`src/rtl/alu_seq_unit.sv`:
```
// alu_seq_unit: decoded ALU with registered result/flag/control outputs and a done pulse.
// Define ALU_SEQ_MUL_EN to build the shift-add multiplier; otherwise the MUL encoding runs as AND.
module alu_seq_unit #(
    parameter int WIDTH = 32
) (
    input  logic             clk,
    input  logic             reset_n,
    input  logic             start,
    input  logic             flush,
    input  logic             ALUOp,
    input  logic [4:0]       Funct,
    input  logic [11:0]      Src2,
    input  logic [WIDTH-1:0] a,
    input  logic [WIDTH-1:0] b,
    output logic             ready,
    output logic             busy,
    output logic             done,
    output logic [WIDTH-1:0] result,
    output logic [3:0]       flags,
    output logic [2:0]       ALUControl,
    output logic [1:0]       FlagW,
    output logic             NoWrite
);

    // state   | meaning
    // IDLE    | waiting for start
    // DONE    | outputs updated this cycle, done pulse high, new start accepted
    // MUL     | shift-add multiply in progress (ALU_SEQ_MUL_EN only)

    localparam logic [2:0] OP_ADD = 3'b000;
    localparam logic [2:0] OP_SUB = 3'b001;
    localparam logic [2:0] OP_AND = 3'b010;
    localparam logic [2:0] OP_OR  = 3'b011;
    localparam logic [2:0] OP_MUL = 3'b100;
    localparam logic [2:0] OP_SLR = 3'b101;
    localparam logic [6:0] WIDTH_L = 7'(WIDTH);

    typedef enum logic [1:0] {
        ST_IDLE = 2'd0,
        ST_DONE = 2'd1
`ifdef ALU_SEQ_MUL_EN
        , ST_MUL = 2'd2
`endif
    } state_t;

    state_t           state_q, state_d;
    logic [WIDTH-1:0] result_q, result_d;
    logic [3:0]       flags_q, flags_d;
    logic [2:0]       ctrl_q, ctrl_d;
    logic [1:0]       flag_w_q, flag_w_d;
    logic             no_write_q, no_write_d;

    logic [3:0]       cmd;
    logic             s_bit;
    logic [4:0]       shamt;
    logic [2:0]       dec_op;
    logic [1:0]       dec_flag_w;
    logic             dec_no_write;
    logic [WIDTH:0]   sum_ext;
    logic [WIDTH:0]   diff_ext;
    logic [WIDTH-1:0] op_result;
    logic             op_c;
    logic             op_v;
    logic [3:0]       op_flags;
    logic             unused_src2;

`ifdef ALU_SEQ_MUL_EN
    localparam int CNT_W = $clog2(WIDTH);
    localparam logic [CNT_W-1:0] CNT_LOAD = CNT_W'(WIDTH - 1);

    logic             dec_mul;
    logic [CNT_W-1:0] cnt_q, cnt_d;
    logic [WIDTH-1:0] acc_q, acc_d;
    logic [WIDTH-1:0] mcand_q, mcand_d;
    logic [WIDTH-1:0] mplier_q, mplier_d;
    logic [WIDTH-1:0] acc_step;
    logic             mul_s_q, mul_s_d;
`endif

    assign cmd         = Funct[4:1];
    assign s_bit       = Funct[0];
    assign shamt       = Src2[11:7];
    assign unused_src2 = ^Src2[6:0];

    always_comb begin
        dec_op       = OP_ADD;
        dec_flag_w   = 2'b00;
        dec_no_write = 1'b0;
`ifdef ALU_SEQ_MUL_EN
        dec_mul      = 1'b0;
`endif
        if (ALUOp) begin
            case (cmd)
                4'b0000: begin
                    dec_op     = OP_AND;
                    dec_flag_w = {s_bit, 1'b0};
`ifdef ALU_SEQ_MUL_EN
                    if (Src2[7:4] == 4'b1001) begin
                        dec_op  = OP_MUL;
                        dec_mul = 1'b1;
                    end
`endif
                end
                4'b0100: begin
                    dec_op     = OP_ADD;
                    dec_flag_w = {s_bit, s_bit};
                end
                4'b0010: begin
                    dec_op     = OP_SUB;
                    dec_flag_w = {s_bit, s_bit};
                end
                4'b1100: begin
                    dec_op     = OP_OR;
                    dec_flag_w = {s_bit, 1'b0};
                end
                4'b1010: begin
                    dec_op       = OP_SUB;
                    dec_flag_w   = 2'b11;
                    dec_no_write = 1'b1;
                end
                4'b1101: begin
                    dec_op     = OP_SLR;
                    dec_flag_w = 2'b11;
                end
                default: begin
                    dec_op     = OP_ADD;
                    dec_flag_w = 2'b00;
                end
            endcase
        end
    end

    // SUB carry is the no-borrow bit: a + ~b + 1 carries out exactly when a >= b.
    always_comb begin
        sum_ext   = {1'b0, a} + {1'b0, b};
        diff_ext  = {1'b0, a} + {1'b0, ~b} + {{WIDTH{1'b0}}, 1'b1};
        op_result = sum_ext[WIDTH-1:0];
        op_c      = 1'b0;
        op_v      = 1'b0;
        case (dec_op)
            OP_ADD: begin
                op_c = sum_ext[WIDTH];
                op_v = (a[WIDTH-1] == b[WIDTH-1]) && (sum_ext[WIDTH-1] != a[WIDTH-1]);
            end
            OP_SUB: begin
                op_result = diff_ext[WIDTH-1:0];
                op_c      = diff_ext[WIDTH];
                op_v      = (a[WIDTH-1] != b[WIDTH-1]) && (diff_ext[WIDTH-1] != a[WIDTH-1]);
            end
            OP_AND: op_result = a & b;
            OP_OR:  op_result = a | b;
            OP_SLR: begin
                op_result = b >> shamt;
                if ((shamt != 5'd0) && ({2'b00, shamt} < WIDTH_L)) begin
                    op_c = b[shamt - 5'd1];
                end
            end
            default: op_result = a & b;
        endcase
        op_flags = {op_result[WIDTH-1], (op_result == '0), op_c, op_v};
    end

`ifdef ALU_SEQ_MUL_EN
    assign acc_step = mplier_q[0] ? (acc_q + mcand_q) : acc_q;
`endif

    always_comb begin
        state_d    = state_q;
        result_d   = result_q;
        flags_d    = flags_q;
        ctrl_d     = ctrl_q;
        flag_w_d   = flag_w_q;
        no_write_d = no_write_q;
`ifdef ALU_SEQ_MUL_EN
        cnt_d      = cnt_q;
        acc_d      = acc_q;
        mcand_d    = mcand_q;
        mplier_d   = mplier_q;
        mul_s_d    = mul_s_q;
`endif
        case (state_q)
            ST_IDLE, ST_DONE: begin
                state_d = ST_IDLE;
                if (start && !flush) begin
`ifdef ALU_SEQ_MUL_EN
                    if (dec_mul) begin
                        state_d  = ST_MUL;
                        cnt_d    = CNT_LOAD;
                        acc_d    = '0;
                        mcand_d  = a;
                        mplier_d = b;
                        mul_s_d  = s_bit;
                    end else
`endif
                    begin
                        state_d    = ST_DONE;
                        result_d   = op_result;
                        flags_d    = op_flags;
                        ctrl_d     = dec_op;
                        flag_w_d   = dec_flag_w;
                        no_write_d = dec_no_write;
                    end
                end
            end
`ifdef ALU_SEQ_MUL_EN
            ST_MUL: begin
                if (flush) begin
                    state_d = ST_IDLE;
                end else begin
                    acc_d    = acc_step;
                    mcand_d  = mcand_q << 1;
                    mplier_d = mplier_q >> 1;
                    if (cnt_q == '0) begin
                        state_d    = ST_DONE;
                        result_d   = acc_step;
                        flags_d    = {acc_step[WIDTH-1], (acc_step == '0), 2'b00};
                        ctrl_d     = OP_MUL;
                        flag_w_d   = {mul_s_q, 1'b0};
                        no_write_d = 1'b0;
                    end else begin
                        cnt_d = cnt_q - CNT_W'(1);
                    end
                end
            end
`endif
            default: state_d = ST_IDLE;
        endcase
    end

    always_ff @(posedge clk) begin
        if (!reset_n) begin
            state_q    <= ST_IDLE;
            result_q   <= '0;
            flags_q    <= 4'b0000;
            ctrl_q     <= OP_ADD;
            flag_w_q   <= 2'b00;
            no_write_q <= 1'b0;
`ifdef ALU_SEQ_MUL_EN
            cnt_q      <= '0;
            acc_q      <= '0;
            mcand_q    <= '0;
            mplier_q   <= '0;
            mul_s_q    <= 1'b0;
`endif
        end else begin
            state_q    <= state_d;
            result_q   <= result_d;
            flags_q    <= flags_d;
            ctrl_q     <= ctrl_d;
            flag_w_q   <= flag_w_d;
            no_write_q <= no_write_d;
`ifdef ALU_SEQ_MUL_EN
            cnt_q      <= cnt_d;
            acc_q      <= acc_d;
            mcand_q    <= mcand_d;
            mplier_q   <= mplier_d;
            mul_s_q    <= mul_s_d;
`endif
        end
    end

`ifdef ALU_SEQ_MUL_EN
    assign ready = (state_q != ST_MUL);
    assign busy  = (state_q == ST_MUL);
`else
    assign ready = 1'b1;
    assign busy  = 1'b0;
`endif
    assign done       = (state_q == ST_DONE);
    assign result     = result_q;
    assign flags      = flags_q;
    assign ALUControl = ctrl_q;
    assign FlagW      = flag_w_q;
    assign NoWrite    = no_write_q;

endmodule
```
`config.mk`:
```
export PLATFORM = ihp-sg13g2
export DESIGN_NAME = alu_seq_unit
export DESIGN_NICKNAME = d
export VERILOG_FILES = /design/src/rtl/alu_seq_unit.sv
export SDC_FILE = /design/constraint.sdc
export NUM_CORES = 1
export LEC_CHECK = 0
export ABC_AREA = 0
export BUFFER_PORTS_ARGS = -buffer_cell sg13g2_buf_2
export CAP_MARGIN = 20
export CORE_AREA = 25 25 192 211
export CTS_BUF_LIST = sg13g2_buf_16
export CTS_CLUSTER_SIZE = 7
export DETAILED_ROUTE_END_ITERATION = 8
export DIE_AREA = 0 0 217 236
export GPL_TIMING_DRIVEN = 0
export MAX_ROUTING_LAYER = Metal4
export PLACE_DENSITY_LB_ADDON = 0.15
export SKIP_CTS_REPAIR_TIMING = 1
export SLEW_MARGIN = 10
export SYNTH_ARGS = -nofsm -noshare
export SYNTH_HDL_FRONTEND = slang
export SYNTH_SLANG_ARGS = --single-unit
export TNS_END_PERCENT = 30
```
`constraint.sdc`:
```
create_clock -name clk -period 3.6 [get_ports clk]
set_clock_uncertainty 0.15 [all_clocks]
set_input_delay 0.72 -clock clk [delete_from_list [all_inputs] [get_ports clk]]
set_output_delay 0.72 -clock clk [all_outputs]
set_load 0.02 [all_outputs]
```
After elaboration in Yosys (flattened, before gate mapping)
Index checks and enable logic that the tools add are counted.

Flip-flop bits (word level): 44. Output and inout port bits: 45. Logic and storage cells: 57.

Add/subtract/negate cells: 4. Order comparisons: 1. Equality and inequality tests: 13. Shift operators: 1. Mux-type cells: 13. Bitwise logic cells: 3. Reductions and logical operators: 16.

Operator list (count): 32-bit one-hot mux with 4 select lines (1); 32-bit by 32-bit adder with 33-bit output (2); 33-bit by 1-bit adder with 33-bit output (second input constant) (1); 32-bit AND (1); 32-bit logical NOT (1); 32-bit inverter (1); 32-bit OR (1); 32-bit by 5-bit right shift with 32-bit output (1); 4-bit == test (second input constant) (3); 3-bit one-hot mux with 4 select lines (1); 2-bit OR reduction (5); 5-bit by 6-bit less-than comparator with 1-bit output (second input constant) (1); 2-bit one-hot mux with 3 select lines (1); 1-bit binary-select mux with 5-bit select (1); 1-bit 2-to-1 mux (5); 5-bit nonzero test (1); 5-bit by 1-bit subtractor with 5-bit output (second input constant) (1); 4-bit by 2-bit == test with 1-bit output (second input constant) (1); 4-bit by 3-bit == test with 1-bit output (second input constant) (1); 4-bit logical NOT (1); 2-bit AND reduction (2); 3-bit by 1-bit == test with 1-bit output (second input constant) (1); 3-bit by 2-bit == test with 1-bit output (second input constant) (1); 3-bit == test (second input constant) (1); 11 further kinds (15).

Longest topological paths before layout
Gate-level depths: netlist of run 1.

Depth in word-level cells: 7. Gate-level depth with buffers: 20. Gate-level depth less buffers: 14.

Worst setup path before layout of run 1
OpenSTA, ideal clock, no wires.

Kind: input to register. Start: input port Src2[9]. End: register flags_q[2] (netlist: flags[2]). Setup time: 117 ps. Arrival time: 2782 ps. Data required time: 3333 ps. Path slack: 551 ps. Stages: 14. Buffers on the path: 2. Cell sequence: buf_4 buf_2 mux4_1 mux2_1 mux2_1 a221oi_1 and2_1 nand4_1 nor4_2 nand4_1 or4_1 nor4_2 and4_1 a21o_1.

Longest elaborated chain between the ends: 3.

Ends and longest elaborated chain: start: declaration (line 12) `input logic [11:0] Src2,`; 32-bit by 5-bit right shift with 32-bit output (line 153) `op_result = b >> shamt;`; 32-bit one-hot mux with 4 select lines (line 140) `case (dec_op)`; 32-bit logical NOT (line 160) `op_flags = {op_result[WIDTH-1], (op_result == '0), op_c, op_v};`; end signal: assignment (line 248) `flags_q <= flags_d;`; end: declaration (line 48) `logic [3:0] flags_q, flags_d;`.

Every way passes these cells. A chain may end at the register's enable or synchronous reset.

Worst setup path after layout of run 1
Start: input port b[2]. End: register flags_q[2] (netlist: flags[2]).

Longest elaborated chain between the ends: 5. Elaborated cells on any way between the ends: 9. Classes of those cells: add/sub: 3; shift: 1; mux: 1; bitwise: 3; reduce/logical: 1.

Ends and longest elaborated chain: start: declaration (line 14) `input logic [WIDTH-1:0] b,`; 32-bit inverter (line 136) `diff_ext = {1'b0, a} + {1'b0, ~b} + {{WIDTH{1'b0}}, 1'b1};`; 32-bit by 32-bit adder with 33-bit output (line 136); 33-bit by 1-bit adder with 33-bit output (line 136); 32-bit one-hot mux with 4 select lines (*) (line 140); 32-bit logical NOT (*) (line 160).

Mark *: on every way between the ends. The rest lies on a longest branch, timed or not.

==> summary.txt, run 1 <==
Global route
  • GR Util All Layers: 19.48%
  • First-pass GRT wire length: 83380 µm
  • Vias in the first global route: 11940
  • Initial antenna violation count: 0
  • Grt total ovfl: 0
  • Largest net degree at the start of global routing: 9

Worst setup path
  • Setup crit start kind: input pin
  • Worst Path Max Fanout: 8
  • CP required: 3.49 ns
  • Critical Path AT: 3.42 ns
  • Reg2Reg Depth: 2
  • Most frequent CP cell: buf_2
  • Terminus of the critical flop-to-flop path: result[10]
  • Worst setup EP type: flip-flop
  • Slowest cell on the critical path: nor4_2
  • Cells along the critical path: buf_2 -> buf_16 -> buf_2 -> a21o_1 -> a22oi_1 -> buf_1 -> a21oi_2 -> nor2_1 -> nor4_1 -> nand2b_1 -> a221oi_1 -> buf_2 -> nand4_1 -> nor4_2 -> nand4_1 -> or4_1 -> nor4_2 -> and4_1 -> a21o_1
  • CP max stage delay: 0.22 ns
  • Setup Crit Path Kind: input pin to flip-flop
  • R2R Path Start: result[10]
  • R2R Setup Slk: 2.95 ns

Floorplan
  • Core Rows: 48
  • Tap cells: 0
  • Die area: 0.05121 mm²
  • I/O Pins: 131
  • Die height: 236 µm
  • Core area: 0.03022 mm²
  • Starting density of the core: 59.53%
  • Die Width: 217 µm

Detailed routing
  • 1st-iter DRT viols: 1195
  • Vias/cell: 7.041
  • Residual DRC: 0
  • Avg WL per Cell: 31.00 µm
  • Via count: 12840
  • Antenna-violating nets left: 0
  • Final WL: 56540 µm
  • DRT Pass-1 Iters: 5

Timing
  • Max-slew violations: 0
  • Max-slew headroom: 78.37%
  • Slew at the pin with the worst max-slew slack: 0.5425 ns
  • WHS: 0.1528 ns
  • Final Hold Fails: 0
  • Sum Neg Setup Slack: 0 ns
  • Number of setup violations in the final report: 0
  • Fin crit period: 3.527 ns
  • Max-fanout violation count: 0
  • Max Fclk: 0.2836 GHz
  • Ratio of final minimum period to clock period: 97.96%

Status
  • Status: complete, no violations

Clock network
  • Root Driver: buf_16
  • Worst skew pair latency: 0.17 ns
  • CTS tree: done
  • Total CTS buffers: 9
  • Clock transition at path regs: 0.02 ns
  • Clock sink count: 42
  • H-tree levels: 3
  • Max Root-Sink Buffers: 2

Power and ir drop
  • Switching power: 0.0007778 W
  • P_leak: 708.8 nW
  • Switching portion of total power: 34.32%
  • Clock power frac: 23.3%
  • Pint: 0.001488 W
  • Max IR drop VDD: 3.740 mV
  • Register share of total power: 29.9%
  • Pwr/cell area: 109.7 mW/mm²
  • Comb pwr share: 46.7%
  • Power, Total: 0.002266 W

Final layout
  • Final net count: 1906
  • Final instance area: 0.02066 mm²
  • Most common cell after layout, fill and taps aside: buf_1
  • Layout Cells excl Fill: 1824
  • Share of cells above drive strength 1: 17.21%
  • Antenna cells: 0
  • Area Overhead vs Synth: 14.85%
  • Leading cell types in the layout, fill and taps excluded: buf_1 (183), nor2_1 (180), buf_2 (176)

Yosys
  • Mux cell area share after synthesis: 10.89%
  • Post-synthesis simple-gate area fraction: 32.13%
  • Combinational family with the most area after synthesis: simple AND/OR/NAND/NOR gates
  • Compound-Gate Fraction of Synth Area: 24.61%
  • Mapped cell area: 0.01799 mm²
  • Post-Syn Instances: 1552
  • YS warnings: 1
  • Post-synthesis sequential area ratio: 11.44%
  • Post-synthesis xor/xnor area fraction: 4.438%
  • Netlist cell types: 44
  • Flip-flop and latch count after synthesis: 42
  • Most common flop cell mapped by yosys: dfrbpq_1
  • Mapped Avg Cell Area: 11.59 µm²

Placement
  • Post-DP HPWL: 47090 µm
  • Placed insts: 1768
  • IO buf count: 65
  • Post-placement cell area: 0.01968 mm²
  • Final GP Congestion: 0.7631

Hold path
  • HP Class: flip-flop to flip-flop
  • Hold Path Sink: FlagW[0]
  • Hold path start: FlagW[0]
  • Worst Hold Path Cells: 2

Flow run
  • Max_cap viols: 0
sequential cells by signal (all words and copies together), names as in the netlist:
| name | cells |
|---|---|
| ALUControl | 3 |
| result | 32 |
| state_q | 1 |
| flags | 3 |
| FlagW | 2 |
| NoWrite | 1 |
synth_stat cells, types with 35 or more instances:
cell	n	area, µm²
inv_1	59	321.1
nor2_1	183	1328
buf_1	79	573.4
buf_4	50	725.8
a221oi_1	58	841.9
buf_2	76	689.5
mux2_1	66	1198
nand3_1	51	462.7
nand2b_1	43	390.1
dfrbpq_1	42	2058
nor3_1	50	453.6
xnor2_1	36	522.5
a22oi_1	51	553.3
a21oi_1	118	1070
o21ai_1	156	1415
nand2_1	119	863.7
a21o_1	35	444.5
routing by layer:
metal / wire length, µm / GRT usage [%] / vias to the layer above
Metal2: 24610 / 33.56 / 5925
Metal4: 7134 / 2.380 / 0
Metal3: 24790 / 21.81 / 970
Metal5: 0 / - / -
Metal1: - / - / 5948
metrics by stage:
| step | util [%] | worst slack (ns) |
|---|---|---|
| 6_report | 68.37 | 0.07347 |
| 5_1_grt | 68.37 | -0.04904 |
| 4_1_cts | 66.56 | -0.4750 |
| 3_5_place_dp | 65.11 | -0.6239 |
| 3_3_place_gp | 62.49 | -0.06451 |
| 2_1_floorplan | - | 0.5510 |
area by class of cell:
cell class,count,area (µm²)
repair buffers,215,1838
inverters,63,359.3
flip-flops and latches,42,2058
plain buffers,227,2596
clock inverters,6,32.66
clock buffers,9,408.2
fillers,1670,9560
multi-input cells,1218,13050
tie cells,44,319.3
worst max path at each step:
stage	startpoint	endpoint	slack (ns)	depth (start not counted)
2_1_floorplan	Src2[9]	flags[2]	0.55	14
3_3_place_gp	Src2[9]	flags[2]	-0.06	15
3_5_place_dp	Src2[8]	flags[2]	-0.62	18
4_1_cts	Src2[8]	flags[2]	-0.48	18
5_1_grt	b[2]	flags[2]	-0.05	19
6_report	b[2]	flags[2]	0.07	19
power groups by stage:
stage               sequential, W  clock, W  combinational (W)
floorplan                0.000697         0           0.000690
global placement         0.000682         0           0.000932
detailed placement       0.000682         0           0.000977
CTS                      0.000678  0.000533           0.000982
global route             0.000680  0.000546            0.00113
finish                   0.000678  0.000529            0.00106
worst max-delay path: cells and delay by family:
family          cells  cell delay, ns
compound gates      5            0.70
buf+inv             5            0.54
simple gates        9            1.43
kinds of logic after synthesis:
| logic type | count (synthesis) |
|---|---|
| AND/OR/NAND/NOR | 652 |
| other | 2 |
| AO/OA/AOI/OAI | 425 |
| buffers and inverters | 290 |
| multiplexers | 86 |
| flip-flops | 42 |
| XOR/XNOR | 55 |
Power figures use the tool's default switching activity.
==> inputs of run 2 (changes only) <==
--- a/config.mk
+++ b/config.mk
@@ -9,11 +9,11 @@
 export BUFFER_PORTS_ARGS = -buffer_cell sg13g2_buf_2
 export CAP_MARGIN = 20
 export CORE_AREA = 25 25 192 211
-export CTS_BUF_LIST = sg13g2_buf_16
 export CTS_CLUSTER_SIZE = 7
 export DETAILED_ROUTE_END_ITERATION = 8
 export DIE_AREA = 0 0 217 236
 export GPL_TIMING_DRIVEN = 0
+export HOLD_SLACK_MARGIN = 0.1
 export MAX_ROUTING_LAYER = Metal4
 export PLACE_DENSITY_LB_ADDON = 0.15
 export SKIP_CTS_REPAIR_TIMING = 1
==> run 2 against run 1 <==
  * Non-clock buffer count shrank 3
  * Sequential power is essentially flat
  * Setup slack lost 0.016 ns
  * Via count grew 0.23%
  * Flip-flop and latch count is the same
  * Highest routed layer unchanged
  * Count of clock-buffer cells in the layout is the same
  * First-iteration DRC count shrank 1.0%
  * Die area is the same
  * Register-to-register slack is essentially flat
  * Worst hold slack gained 0.0023 ns
  * Combinational power is essentially flat
==> summary.txt, run 2 (synthesis results as in run 1) <==
Status
  • Status: complete, no violations

Final layout
  • Layout fillers: 1698 (+1.7%)
  • Final net count: 1903 (-0.16%)
  • Largest register FFs: 32 (unchanged)
  • Post-layout util: 67.62% (-0.74 points)
  • Most common cell after layout, fill and taps aside: buf_1
  • Antenna cells: 0 (unchanged)
  • Leading cell types in the layout, fill and taps excluded: buf_1 (182), nor2_1 (180), buf_2 (175)
  • Final instance area: 0.02044 mm² (-1.1%)
  • Area Overhead vs Synth: 13.60%
  • Share of cells above drive strength 1: 17.08% (-0.14 points)

Timing
  • WHS: 0.1551 ns (+0.002322 ns)
  • Max Fclk: 0.2823 GHz (-0.46%)
  • Final WS setup: 0.05732 ns (-0.01615 ns)
  • Max-slew headroom: 78.60% (+0.24 points)
  • Fin crit period: 3.543 ns (+0.01615 ns)
  • Number of setup violations in the final report: 0 (unchanged)
  • Max-fanout violation count: 0 (unchanged)
  • Sum Neg Setup Slack: 0 ns (unchanged)
  • Ratio of final minimum period to clock period: 98.41% (+0.45 points)
  • Final Hold Fails: 0 (unchanged)
  • Slew at the pin with the worst max-slew slack: 0.5365 ns (-0.005927 ns)
  • Max-slew violations: 0 (unchanged)

Worst setup path
  • Terminus of the critical flop-to-flop path: result[2]
  • Setup Crit Path Kind: input pin to flip-flop
  • R2R Path Start: result[2]
  • Critical Path End: flags[2]
  • Slowest cell on the critical path: mux2_1
  • Cells along the critical path: buf_2 -> buf_2 -> buf_1 -> mux2_1 -> a22oi_1 -> nand2b_1 -> nand4_1 -> a221oi_1 -> buf_2 -> and2_1 -> nand4_1 -> nor4_2 -> nand4_1 -> or4_1 -> nor4_2 -> and4_1 -> a21o_1
  • Setup crit start kind: input pin
  • Reg2Reg Depth: 2 (unchanged)
  • Critical path launch point: Src2[7]
  • Critical Path AT: 3.45 ns (+0.03 ns)
  • CP max stage delay: 0.28 ns (+0.06 ns)
  • R2R Setup Slk: 2.95 ns (about the same)
  • CP required: 3.51 ns (+0.02 ns)
  • Worst Path Max Fanout: 8 (unchanged)
  • Worst setup EP type: flip-flop

Clock network
  • Max Root-Sink Buffers: 2 (unchanged)
  • Clock transition at path regs: 0.03 ns (about the same)
  • Root Driver: buf_8
  • CTS tree: done
  • Total CTS buffers: 9 (unchanged)
  • Worst skew pair latency: 0.17 ns (about the same)
  • H-tree levels: 3 (unchanged)
  • Clock sink count: 42 (unchanged)

Global route
  • Grt total ovfl: 0 (unchanged)
  • Initial antenna violation count: 0 (unchanged)
  • Vias in the first global route: 11940 (-0.017%)
  • GR Util All Layers: 19.43% (-0.052 points)
  • Largest net degree at the start of global routing: 9 (unchanged)
  • First-pass GRT wire length: 83210 µm (-0.21%)

Floorplan
  • Die height: 236 µm (unchanged)
  • Die area: 0.05121 mm² (unchanged)
  • Starting density of the core: 59.53% (unchanged)
  • I/O Pins: 131 (unchanged)
  • Tap cells: 0 (unchanged)
  • Core Rows: 48 (unchanged)
  • Die Width: 217 µm (unchanged)
  • Core area: 0.03022 mm² (unchanged)

Hold path
  • HP Class: flip-flop to flip-flop
  • Worst Hold Path Cells: 2 (unchanged)

Detailed routing
  • Residual DRC: 0 (unchanged)
  • Via count: 12870 (+0.23%)
  • Avg WL per Cell: 31.04 µm (+0.13%)
  • Vias/cell: 7.069 (+0.40%)
  • Final WL: 56520 µm (about the same)
  • 1st-iter DRT viols: 1183 (-1.0%)
  • Antenna-violating nets left: 0 (unchanged)
  • DRT Pass-1 Iters: 7 (+2)

Placement
  • Pre-CTS WS: -0.6239 ns (unchanged)
  • Post-DP HPWL: 47090 µm (unchanged)
  • Post-placement cell area: 0.01968 mm² (unchanged)
  • IO buf count: 65 (unchanged)
  • Final GP Congestion: 0.7631 (unchanged)

Flow run
  • Max_cap viols: 0 (unchanged)

Power and ir drop
  • P_leak: 714.1 nW (+0.75%)
  • Max IR drop VDD: 1.575 mV (-58%)
  • Pwr/cell area: 100.8 mW/mm² (-8.1%)
[run 2: worst max-delay path, delay by kind of cell]
| kind | cells | cell delay, ns |
|---|---|---|
| AOI/OAI and AO/OA | 3 | 0.34 |
| buffers and inverters | 4 | 0.63 |
| muxes | 1 | 0.28 |
| and+or+nand+nor | 9 | 1.48 |
[run 2: worst min-delay path by stage]
stage | from | endpoint | slack, ns
2_1_floorplan | NoWrite | NoWrite | 0.18
3_3_place_gp | ALUControl[2] | ALUControl[2] | 0.14
3_5_place_dp | result[20] | result[20] | 0.15
4_1_cts | FlagW[0] | FlagW[0] | 0.16
5_1_grt | result[0] | result[0] | 0.17
6_report | result[21] | result[21] | 0.16
[run 2: report_power, final]
| part | switching, W | internal (W) |
|---|---|---|
| clock | 0.000137 | 0.000189 |
| sequential | 0.00000955 | 0.000667 |
| combinational | 0.000607 | 0.000449 |
[run 2: stage by stage]
step | cells | total power, W
floorplan | 1594 | 0.001387
global placement | 1659 | 0.001614
detailed placement | 1768 | 0.001660
CTS | 1783 | 0.001985
global route | 1821 | 0.002150
finish | 1821 | 0.002059
[run 2: cell type report]
| type | instances | area, µm² | area share, % |
|---|---|---|---|
| multi-input cells | 1218 | 13050 | 63.86 |
| plain buffers | 227 | 2596 | 12.71 |
| flip-flops and latches | 42 | 2058 | 10.07 |
| repair buffers | 212 | 1807 | 8.843 |
| inverters | 63 | 359.3 | 1.758 |
| tie cells | 44 | 319.3 | 1.563 |
| clock buffers | 9 | 212.3 | 1.039 |
| clock inverters | 6 | 32.66 | 0.1598 |
[run 2: layer usage]
metal / GRT usage [%] / wire length (µm)
Metal5: - / 0
Metal2: 33.18 / 24460
Metal3: 21.83 / 24790
Metal4: 2.545 / 7273
==> inputs of run 3 (changes only) <==
--- a/config.mk
+++ b/config.mk
@@ -6,12 +6,12 @@
 export NUM_CORES = 1
 export LEC_CHECK = 0
 export ABC_AREA = 0
-export BUFFER_PORTS_ARGS = -buffer_cell sg13g2_buf_2
+export BUFFER_PORTS_ARGS = -buffer_cell sg13g2_buf_4
 export CAP_MARGIN = 20
-export CORE_AREA = 25 25 192 211
+export CORE_AREA = 25 25 321 295
 export CTS_CLUSTER_SIZE = 7
 export DETAILED_ROUTE_END_ITERATION = 8
-export DIE_AREA = 0 0 217 236
+export DIE_AREA = 0 0 346 320
 export GPL_TIMING_DRIVEN = 0
 export HOLD_SLACK_MARGIN = 0.1
 export MAX_ROUTING_LAYER = Metal4
==> run 3 against run 2 <==
  * Non-clock buffer count rose by 16
  * Sequential power rose by 0.7%
  * Global-route usage shrank 8.2 points
  * Combinational power rose by 8%
  * Highest routed layer unchanged
  * Clock power increased by 63%
  * Critical endpoint unchanged
  * Core utilization down 41 points
  * Worst hold slack about the same
==> summary.txt, run 3 (synthesis results as in run 1) <==
Worst setup path
  • Setup crit start kind: input pin
  • Critical path buffer and inverter count: 5 (+1)
  • Cells along the critical path: buf_2 -> buf_8 -> buf_8 -> buf_8 -> buf_8 -> mux4_1 -> mux2_1 -> nor2b_1 -> nor3_1 -> or3_1 -> nor4_2 -> nand4_1 -> nor4_2 -> nand4_1 -> or4_1 -> nor4_2 -> and4_1 -> a21o_1
  • CP max stage delay: 0.27 ns (about the same)
  • R2R Path Start: NoWrite
  • Critical path depth: 18 (+1)
  • R2R Setup Slk: 2.96 ns (about the same)
  • CP required: 3.49 ns (-0.02 ns)
  • Crit path max-delay family: simple AND/OR/NAND/NOR gates
  • Worst Path Max Fanout: 8 (unchanged)
  • Critical path launch point: Src2[8]
  • Worst setup EP type: flip-flop
  • Slowest cell on the critical path: nand4_1
  • Setup Crit Path Kind: input pin to flip-flop
  • Most frequent CP cell: buf_8
  • Critical Path AT: 3.38 ns (-0.07 ns)
  • Reg2Reg Depth: 2 (unchanged)
  • Terminus of the critical flop-to-flop path: NoWrite

Floorplan
  • I/O Pins: 131 (unchanged)
  • Tap cells: 0 (unchanged)
  • Die height: 320 µm (+36%)
  • Die area: 0.1107 mm² (+120%)
  • Core Rows: 71 (+48%)
  • Starting density of the core: 22.71% (-37 points)
  • Core area: 0.07923 mm² (+160%)
  • Die Width: 346 µm (+59%)

Placement
  • Final GP Congestion: 0.6301 (-17%)
  • Placed insts: 1768 (unchanged)
  • IO buf count: 65 (unchanged)
  • Post-DP HPWL: 61570 µm (+31%)
  • Post-placement cell area: 0.02003 mm² (+1.8%)

Detailed routing
  • Metal3 WL post-DR: 35550 µm (+43%)
  • Final WL: 71320 µm (+26%)
  • DRT Pass-1 Iters: 5 (-2)
  • Top sig layer: Metal4
  • Via count: 12090 (-6.1%)
  • Metal4 wire length: 2302 µm (-68%)
  • Residual DRC: 0 (unchanged)
  • 1st-iter DRT viols: 706 (-40%)
  • Vias/cell: 6.581 (-6.9%)
  • Avg WL per Cell: 38.82 µm (+25%)
  • Routed length on Metal2: 33470 µm (+37%)
  • Antenna-violating nets left: 0 (unchanged)

Timing
  • Max-slew violations: 0 (unchanged)
  • Max Fclk: 0.2868 GHz (+1.6%)
  • Sum Neg Setup Slack: 0 ns (unchanged)
  • Number of setup violations in the final report: 0 (unchanged)
  • Ratio of final minimum period to clock period: 96.87% (-1.5 points)
  • Max-slew headroom: 78.36% (-0.24 points)
  • Slew at the pin with the worst max-slew slack: 0.5425 ns (+0.005945 ns)
  • Final Hold Fails: 0 (unchanged)
  • Max-fanout violation count: 0 (unchanged)
  • WHS: 0.1550 ns (-0.0001090 ns)
  • Fin crit period: 3.487 ns (-0.05549 ns)

Power and ir drop
  • Max IR drop VDD: 1.256 mV (-20%)
  • Register share of total power: 28.9% (-4.0 points)
  • Clock power frac: 22.6% (+6.8 points)
  • Switching power: 0.0008258 W (+9.6%)
  • Pwr/cell area: 110.5 mW/mm² (+9.7%)
  • Switching portion of total power: 35.06% (-1.5 points)
  • Comb pwr share: 48.5% (-2.8 points)
  • Pint: 0.001526 W (+17%)
  • P_leak: 3697 nW (+420%)

Global route
  • Grt total ovfl: 0 (unchanged)
  • GR Util All Layers: 11.20% (-8.2 points)
  • First-pass GRT wire length: 100700 µm (+21%)
  • Vias in the first global route: 12320 (+3.2%)
  • Largest net degree at the start of global routing: 9 (unchanged)
  • Initial antenna violation count: 0 (unchanged)

Hold path
  • Hold path start: result[20]
  • HP Class: flip-flop to flip-flop
  • Hold Path Sink: result[20]
  • Worst Hold Path Cells: 2 (unchanged)

Clock network
  • Worst skew pair latency: 0.16 ns (about the same)
  • H-tree levels: 3 (unchanged)
  • CTS tree: done
  • Clock sink count: 42 (unchanged)
  • Root Driver: buf_16
  • Clock transition at path regs: 0.02 ns (about the same)
  • Total CTS buffers: 9 (unchanged)
  • Max Root-Sink Buffers: 2 (unchanged)

Final layout
  • Post-layout util: 26.90% (-41 points)
  • Most common cell after layout, fill and taps aside: nor2_1
  • Area Overhead vs Synth: 18.46%
  • Largest register FFs: 32 (unchanged)
  • Share of cells above drive strength 1: 19.00% (+1.9 points)
  • Final net count: 1919 (+0.84%)
  • Final instance area: 0.02131 mm² (+4.3%)
  • Layout Cells excl Fill: 1837 (+0.88%)
  • Leading cell types in the layout, fill and taps excluded: nor2_1 (179), buf_1 (169), o21ai_1 (156)
  • Antenna cells: 0 (unchanged)

Flow run
  • Max_cap viols: 0 (unchanged)

Status
  • Status: complete, no violations
run 3: worst max-delay path by stage:
stage                     slack, ns        to
after floorplan                0.55  flags[2]
after global placement        -0.25  flags[2]
after detailed placement      -0.83  flags[2]
after CTS                     -0.67  flags[2]
after global routing          -0.05  flags[2]
final                          0.11  flags[2]
run 3: cell type report:
cell class	instances	area, µm²
plain buffers	227	2611
clock buffers	9	408.2
clock inverters	6	32.66
fillers	5705	57920
inverters	63	361.1
multi-input cells	1218	13070
flip-flops and latches	42	2058
tie cells	44	319.3
repair buffers	228	2446
run 3: tightest hold or removal path, cell delays in order, from the launching register on:
cell and delay (ns):
dfrbpq_1 0.18, nand2_1 0.04, a21oi_1 0.05
run 3: metrics by stage:
step	power, W	worst slack, ns
global route	0.002470	-0.04876
detailed placement	0.001743	-0.8345
finish	0.002355	0.1128
floorplan	0.001387	0.5510
CTS	0.002279	-0.6697
global placement	0.001707	-0.2525
run 3: per-layer routing:
metal / vias up / GRT usage [%]
Metal5: - / -
Metal4: 0 / 0.2325
Metal1: 5979 / -
Metal2: 5783 / 17.79
Metal3: 327 / 14.65
run 3: power by group through the flow:
| stage | Sequential (W) | Clock (W) | Combinational (W) |
|---|---|---|---|
| 2_1_floorplan | 0.000697 | 0 | 0.000690 |
| 3_3_place_gp | 0.000687 | 0 | 0.00102 |
| 3_5_place_dp | 0.000687 | 0 | 0.00106 |
| 4_1_cts | 0.000682 | 0.000536 | 0.00106 |
| 5_1_grt | 0.000684 | 0.000552 | 0.00123 |
| 6_report | 0.000682 | 0.000532 | 0.00114 |
